==> config.mk <==
export PLATFORM = asap7
export DESIGN_NAME = cpu_run_ctrl
export DESIGN_NICKNAME = d
export VERILOG_FILES = /design/src/rtl/cpu_run_ctrl.sv
export SDC_FILE = /design/constraint.sdc
export NUM_CORES = 1
export LEC_CHECK = 0
export BUFFER_PORTS_ARGS = -buffer_cell BUFx2_ASAP7_75t_R
export CAP_MARGIN = 20
export CORE_ASPECT_RATIO = 0.6
export CORE_MARGIN = 2.5
export CORE_UTILIZATION = 45
export CORNER = BC
export DETAILED_ROUTE_END_ITERATION = 6
export PLACE_DENSITY = 0.79
export SLEW_MARGIN = 20
export SYNTH_ARGS = -nofsm -noshare
export SYNTH_HDL_FRONTEND = slang
export SYNTH_SLANG_ARGS = --single-unit
==> constraint.sdc <==
# times in ps, capacitances in fF
create_clock -name clk -period 260 [get_ports clk]
set_clock_uncertainty 10 [all_clocks]
set_input_delay 26 -clock clk [delete_from_list [all_inputs] [get_ports clk]]
set_output_delay 26 -clock clk [all_outputs]
set_load 2 [all_outputs]
==> src/rtl/cpu_run_ctrl.sv <==
// -----------------------------------------------------------------------------
// cpu_run_ctrl
//   Run sequencer and data-memory port arbiter for the single-cycle CPU core.
//   The core is held in reset while the host owns data memory. A start request
//   resets the core for RST_CYC cycles, lets it run until it signals completion
//   or the run reaches TIMEOUT cycles, then reports completion and run length.
//
// Ports
//   clk, reset            system clock, asynchronous active-low reset
//   req                   host start request (level; one run per high period)
//   done, busy, timeout   run status (registered or decoded from state)
//   cycles[15:0]          RUN cycles of the last/current run, saturating
//   cpu_reset             active-high reset to the core
//   cpu_done              core completion flag
//   cpu_mem_*             core-side data-memory request
//   host_gnt              host owns the memory port this cycle
//   host_*                host-side data-memory request
//   mem_*                 muxed data-memory port (combinational)
// -----------------------------------------------------------------------------
module cpu_run_ctrl #(
   parameter int AW      = 8,
   parameter int DW      = 8,
   parameter int RST_CYC = 2,
   parameter int TIMEOUT = 4096
) (
   input  logic          clk,
   input  logic          reset,
   input  logic          req,
   output logic          done,
   output logic          busy,
   output logic          timeout,
   output logic [15:0]   cycles,
   output logic          cpu_reset,
   input  logic          cpu_done,
   input  logic          cpu_mem_wr_en,
   input  logic [AW-1:0] cpu_mem_addr,
   input  logic [DW-1:0] cpu_mem_wdata,
   output logic          host_gnt,
   input  logic          host_wr_en,
   input  logic [AW-1:0] host_addr,
   input  logic [DW-1:0] host_wdata,
   output logic          mem_wr_en,
   output logic [AW-1:0] mem_addr,
   output logic [DW-1:0] mem_wdata
);

   // Counter only needs to hold RST_CYC-1; keep at least one bit for RST_CYC=1.
   localparam int              RCW      = (RST_CYC > 1) ? $clog2(RST_CYC) : 1;
   localparam logic [RCW-1:0]  RST_LOAD = RCW'(RST_CYC - 1);
   localparam logic [15:0]     TO_LAST  = 16'(TIMEOUT - 1);

   typedef enum logic [1:0] {
      ST_IDLE  = 2'd0,
      ST_RESET = 2'd1,
      ST_RUN   = 2'd2,
      ST_DONE  = 2'd3
   } state_t;

   state_t           state_q, state_d;
   logic [RCW-1:0]   rst_cnt_q, rst_cnt_d;
   logic [15:0]      cycles_q, cycles_d;
   logic             timeout_q, timeout_d;

   always_ff @(posedge clk or negedge reset) begin
      if (!reset) begin
         state_q   <= ST_IDLE;
         rst_cnt_q <= '0;
         cycles_q  <= '0;
         timeout_q <= 1'b0;
      end else begin
         state_q   <= state_d;
         rst_cnt_q <= rst_cnt_d;
         cycles_q  <= cycles_d;
         timeout_q <= timeout_d;
      end
   end

   always_comb begin
      state_d   = state_q;
      rst_cnt_d = rst_cnt_q;
      cycles_d  = cycles_q;
      timeout_d = timeout_q;
      case (state_q)
         ST_IDLE: begin
            // Status of the previous run stays visible until the next start.
            if (req) begin
               state_d   = ST_RESET;
               rst_cnt_d = RST_LOAD;
               cycles_d  = '0;
               timeout_d = 1'b0;
            end
         end
         ST_RESET: begin
            if (rst_cnt_q == '0) begin
               state_d = ST_RUN;
            end else begin
               rst_cnt_d = rst_cnt_q - RCW'(1);
            end
         end
         ST_RUN: begin
            if (cycles_q != 16'hFFFF) begin
               cycles_d = cycles_q + 16'd1;
            end
            // cpu_done takes priority over a timeout in the same cycle.
            if (cpu_done) begin
               state_d   = ST_DONE;
               timeout_d = 1'b0;
            end else if (cycles_q == TO_LAST) begin
               state_d   = ST_DONE;
               timeout_d = 1'b1;
            end
         end
         ST_DONE: begin
            // Require req low before returning to IDLE: one run per pulse.
            if (!req) begin
               state_d = ST_IDLE;
            end
         end
         default: state_d = ST_IDLE;
      endcase
   end

   assign done      = (state_q == ST_DONE);
   assign busy      = (state_q == ST_RESET) || (state_q == ST_RUN);
   assign cpu_reset = (state_q != ST_RUN);
   assign host_gnt  = (state_q == ST_IDLE) || (state_q == ST_DONE);
   assign timeout   = timeout_q;
   assign cycles    = cycles_q;

   // Host requests outside host_gnt are simply dropped. In RESET the core's
   // outputs are not trustworthy, so its store enable is suppressed.
   always_comb begin
      mem_wr_en = 1'b0;
      mem_addr  = cpu_mem_addr;
      mem_wdata = cpu_mem_wdata;
      if (host_gnt) begin
         mem_wr_en = host_wr_en;
         mem_addr  = host_addr;
         mem_wdata = host_wdata;
      end else if (state_q == ST_RUN) begin
         mem_wr_en = cpu_mem_wr_en;
      end
   end

endmodule

==> qor.yml, run 1 <==
synthesis:
  synth_top_cell_by_area: "DFFASRHQNx1"
  ys.flop_type: "DFFASRHQNx1"
  synthDistinctLibCells: 33
  avgSynthCellArea_sq_um: 0.128
  synth_top_area_share_pct: 33.7
  ys_top_cells_by_count: "INVx1, AO21x1, AND2x2, DFFASRHQNx1, BUFx2"
  synth.cell_area_sq_um: 22.5
  synth.most_common_cell: "INVx1"
  synth_cells: 176
  yosysSeqAreaShare_pct: 33.7
  async_flop_share_pct: 100
  yosysWarnings: 1
  synthTopCellsByArea: "DFFASRHQNx1, AO21x1, AND2x2, INVx1, AO221x2"
  ys_seq_elements: 20
floorplan:
  die_width_um: 14.1
  die_h_um: 10.5
  core_sq_um: 46.5
  start_util_pct: 48.3
  io_pins: 76
  core.rowCount: 19
  dieArea_sq_um: 148
worst_setup_path:
  critPathMostFrequentCell: "INVx1"
  crit_path_max_fanout: 11
  cp-end-kind: "primary output"
  worst_setup_path_start_kind: "flop"
  cp_num_buf_inv: 4
  slowest_stage: "DFFASRHQNx1"
  path_class: "reg2out"
  r2r_slack_ps: 32
  crit_path_cell_trace: "BUFx3 > INVx1 > AND2x2 > INVx1 > BUFx2"
  cp.required_ps: 224
  slowest_delay_ps: 47
  critPathArrivalTime_ps: 202
  critical_path.top_delay_family: "buffers and inverters"
timing:
  hold_viol_final: 0
  clock.fmax_mhz: 4200
  setup_tns_ps: 0
  setup_viol: 0
  rsz0062_at_grt: "no"
  fin_crit_ps: 238
  fin_crit_sh_pct: 91.6
  drv_slew: 0
  tightest_slew_ps: 58.6
  slew_headroom_pct: 81.7
power_and_ir_drop:
  power.total_uw: 834
  comb_power_share_pct: 76.8
  p_leak_uw: 0.0155
  p_sw_share_pct: 46.9
  clock_power_share_pct: 8.5
  p_int_uw: 443
  irDropWorstVdd_mv: 6.99
  power_frac_seq_pct: 14.7
  p_per_area_mw_per_mm2: 27600
  switchingPower_uw: 391
final_layout:
  area_growth_pct: 34.5
  nets: 313
  antenna-diode-count: 0
  fillers: 252
  fin_cells: 312
  drive_gt1_share_pct: 50.4
place:
  dp_hpwl_um: 581
  gp_congestion: 0.549
  io_buffer_count: 75
  place_inst: 303
global_routing:
  grt_max_degree: 19
  grt-ovfl-total: 0
  grt_pass1_vias: 1882
  grt_usage_pct: 5.50
  grt_pass1_wl_um: 1050
hold_path:
  hold_class: "in2async"
detailed_routing:
  ant_nets: 0
  drc_errors: 0
  vias_per_cell: 6.92
  drt_wl_total_um: 706
  route.detailed.wl_per_inst_um: 2.26
  dr.pass1.iters: 3
  drt_iter0_drc: 73
  vias: 2159
clock_network:
  cts_tree: "done"
  clockBufferDepth: 2
  cts_buffers: 3
  root_buffer: "BUFx2"
  cts_sinks: 20
  worstSkewPairLatency_ps: 36
  ctsHtreeMaxLevel: 1
  path_clk_slew_ps: 25
outcome:
  status: "finished, final reports clean"
job:
  maxCapViolCount: 0
[logic make-up after synthesis]
logic type	after synthesis	synth area share [%]
AOI/OAI and AO/OA	57	29.7
and+or+nand+nor	61	26.1
xor gates and xnor gates	2	1.43
DFF	20	33.7
other	1	0.195
buffers and inverters	35	8.89
[power by group through the flow]
| stage | logic (uW) | clock network, uW | registers [uW] |
|---|---|---|---|
| 3_5_place_dp | 643 | 0 | 126 |
| 6_report | 640 | 70.9 | 123 |
| 3_3_place_gp | 639 | 0 | 125 |
| 4_1_cts | 646 | 70.9 | 123 |
| 5_1_grt | 668 | 74.1 | 123 |
| 2_1_floorplan | 463 | 0 | 129 |
[flip-flops by register name (all words and copies together) (netlist names)]
register	cells
state_q	2
timeout	1
rst_cnt_q	1
cycles	16
[final timing paths]
kind / from / end / cells after the start
min in group clk: req / state_q[1] / 4
min reg2reg: timeout / timeout / 1
max in group asynchronous: reset / cycles[11] / 4
min: reset / cycles[13] / 3
max: state_q[1] / cpu_reset / 5
max reg2reg: cycles[14] / cycles[12] / 4
[per-layer routing]
metal  track usage (%)  wire, um
M7                   0         0
M3                10.1       316
M2                11.6       240
M6                   0         0
M5                2.26        52
M4                3.01        97
[tightest hold or removal path: cells and delay by family]
kind / cells / cell delay [ps]
buffers and inverters: 3 / 43
[cell type report]
type | count | area, sq um | share of cell area (%)
clock buffers | 4 | 0.394 | 1.30
inverters | 24 | 1.06 | 3.52
multi-input cells | 120 | 12.8 | 42.5
flip-flops and latches | 20 | 7.58 | 25.1
well taps | 38 | 1.11 | 3.67
tie cells | 20 | 0.875 | 2.89
repair buffers | 86 | 6.36 | 21.0
[cell usage in the layout (no fill, tap or decap), types with 2 or more instances in the layout]
master	count
OR4x1	4
OA211x2	6
BUFx3	6
AND2x2	20
AND3x1	5
DFFASRHQNx1	20
OAI21x1	6
TIEHIx1	20
OA22x2	2
OR3x1	8
AO22x1	2
NOR2x1	6
NOR3x1	2
OR2x2	2
XNOR2x2	2
AO21x1	23
AND4x1	6
OR5x1	4
INVx1	23
OA21x2	5
AOI22x1	2
BUFx2	83
AO221x2	5
[timing repair]
| action | 4_1_cts | 5_1_grt |
|---|---|---|
| setup buffers | 0 | 0 |
| setup endpoints to repair | 0 | 14 |
| gates resized for setup | 0 | 1 |
| hold endpoints to repair | 22 | 0 |
| hold buffers | 5 | 0 |
[stage by stage]
step	util, %	setup slack (ps)	hold WS [ps]	cell area (sq um)
2_1_floorplan	-	36.3	-0.903	23.3
3_3_place_gp	63.3	44.2	26.3	29.5
3_5_place_dp	63.3	38.1	26.4	29.5
4_1_cts	64.9	7.27	1.69	30.2
5_1_grt	64.9	14.9	1.46	30.2
6_report	64.9	21.9	1.69	30.2
No activity file was read; power rests on OpenSTA's default activity.
==> run 2: changes to the inputs <==
PLACE_DENSITY = 0.82   (was 0.79)
==> run 2 against run 1 <==
Against the previous run: design area down 0.29%; die area unchanged; flip-flop and latch count unchanged; core utilization down 0.19 points; combinational power down 2%; via count about the same; first-iteration DRC count up 16%; critical path depth unchanged; maximum frequency up 0.53%; sequential share of layout area up 0.073 points; setup slack better by 1.3 ps; largest power group unchanged.
==> qor.yml, run 2 (synthesized netlist as in run 1, its figures left out) <==
timing:
  setup_viol: 0
  hold_viol_final: 0
  slew_headroom_pct: 81.9
  drv_slew: 0
  setup_tns_ps: 0
  clock.fmax_mhz: 4220
  fin_crit_sh_pct: 91.1
  fin_ws_ps: 23.2
  rsz0062_at_grt: "no"
  tightest_slew_ps: 58.0
  fin_crit_ps: 237
clock_network:
  path_clk_slew_ps: 25
  cts_tree: "done"
  ctsHtreeMaxLevel: 1
  cts_buffers: 3
  cts_sinks: 20
  clockBufferDepth: 2
  root_buffer: "BUFx2"
  postCtsSetupRepairBufs: 0
  worstSkewPairLatency_ps: 36
final_layout:
  nets: 312
  antenna-diode-count: 0
  fin_cells: 311
  final_cell_mix: "BUFx2, INVx1, AO21x1"
  largest_reg_flops: 16
  drive_gt1_share_pct: 50.2
  layout_commonest_cell: "BUFx2"
  area_growth_pct: 34.1
floorplan:
  die_width_um: 14.1
  io_pins: 76
  dieArea_sq_um: 148
  start_util_pct: 48.3
  die_h_um: 10.5
  core_sq_um: 46.5
  core.rowCount: 19
outcome:
  status: "finished, final reports clean"
detailed_routing:
  dr.pass1.iters: 2
  drt_wl_total_um: 674
  drt_iter0_drc: 85
  route.detailed.wl_per_inst_um: 2.17
  vias: 2160
  ant_nets: 0
  drc_errors: 0
  vias_per_cell: 6.95
worst_setup_path:
  slowest_delay_ps: 47
  critPathArrivalTime_ps: 201
  slowest_stage: "DFFASRHQNx1"
  cp-end-kind: "primary output"
  r2r_slack_ps: 35
  path_class: "reg2out"
  worst_setup_path_start_kind: "flop"
  critPathMostFrequentCell: "INVx1"
  cp.required_ps: 224
  crit_path_max_fanout: 11
  crit_path_cell_trace: "BUFx3 > INVx1 > AND2x2 > INVx1 > BUFx2"
place:
  place_inst: 302
  io_buffer_count: 75
  gp_congestion: 0.549
  pre_cts_ws_ps: 39.5
  dp_hpwl_um: 566
global_routing:
  grt-ovfl-total: 0
  grt_max_degree: 19
  grt_usage_pct: 5.42
  grt_pass1_wl_um: 1040
  grt_pass1_vias: 1967
hold_path:
  hold_class: "in2async"
power_and_ir_drop:
  irDropWorstVdd_mv: 8.05
  p_per_area_mw_per_mm2: 27400
  p_leak_uw: 0.0154
job:
  maxCapViolCount: 0
run 2: cell count changes in the layout (fill, tap and decap cells not counted):
cell | previous run | this run
BUFx3 | 6 | 5
run 2: repair_timing:
action                                 CTS  global route
setup endpoints to repair                0            16
hold buffers                             5             0
gates resized for setup                  0             1
endpoints found under the hold margin   22             0
run 2: final timing paths:
| kind | from | end | cells after the start |
|---|---|---|---|
| worst max-delay path | state_q[1] | cpu_reset | 5 |
| worst min-delay path | reset | state_q[0] | 3 |
| worst max register to register | cycles[14] | cycles[11] | 4 |
| worst min register to register | timeout | timeout | 1 |
| max in group asynchronous | reset | cycles[0] | 4 |
| min in group clk | req | state_q[1] | 4 |
run 2: power by group:
part	leakage [uW]	total (uW)	switching, uW	internal, uW
sequential	0.00208	126	18.9	107
clock	0.000283	70.6	37.6	33.0
combinational	0.0130	629	330	299
run 2: through the flow:
| stage | total power, uW | util (%) | hold WS, ps | instance area, sq um |
|---|---|---|---|---|
| 4_1_cts | 832 | 64.7 | 1.88 | 30.1 |
| 2_1_floorplan | 591 | - | -0.903 | 23.3 |
| 3_3_place_gp | 761 | 63.1 | 26.2 | 29.4 |
| 3_5_place_dp | 762 | 63.1 | 26.6 | 29.4 |
| 5_1_grt | 863 | 64.8 | 1.15 | 30.1 |
| 6_report | 826 | 64.8 | 2.04 | 30.1 |
run 2: layout make-up:
| cell class | instances | area, sq um |
|---|---|---|
| clock buffer | 4 | 0.394 |
| fill | 287 | 16.4 |
| inverter | 24 | 1.06 |
| multi-input combinational | 120 | 12.8 |
| sequential | 20 | 7.58 |
| tap | 38 | 1.11 |
| tie | 20 | 0.875 |
| timing repair buffer | 85 | 6.27 |
run 2: worst max-delay path, delay by kind of cell, from the launching register on:
kind,cells,cell delay [ps]
flip-flops,1,47
buffers and inverters,4,90
AND/OR/NAND/NOR,1,27
run 2: routing by layer:
metal	GRT usage [%]	routed length (um)	part of all wire, %	up-vias
M5	3.25	68	10	0
M4	3.15	97	14	51
M2	11.4	233	35	1119
M1	-	-	-	802
M6	0	0	0	0
M3	9.09	274	41	188
M7	0	0	0	-
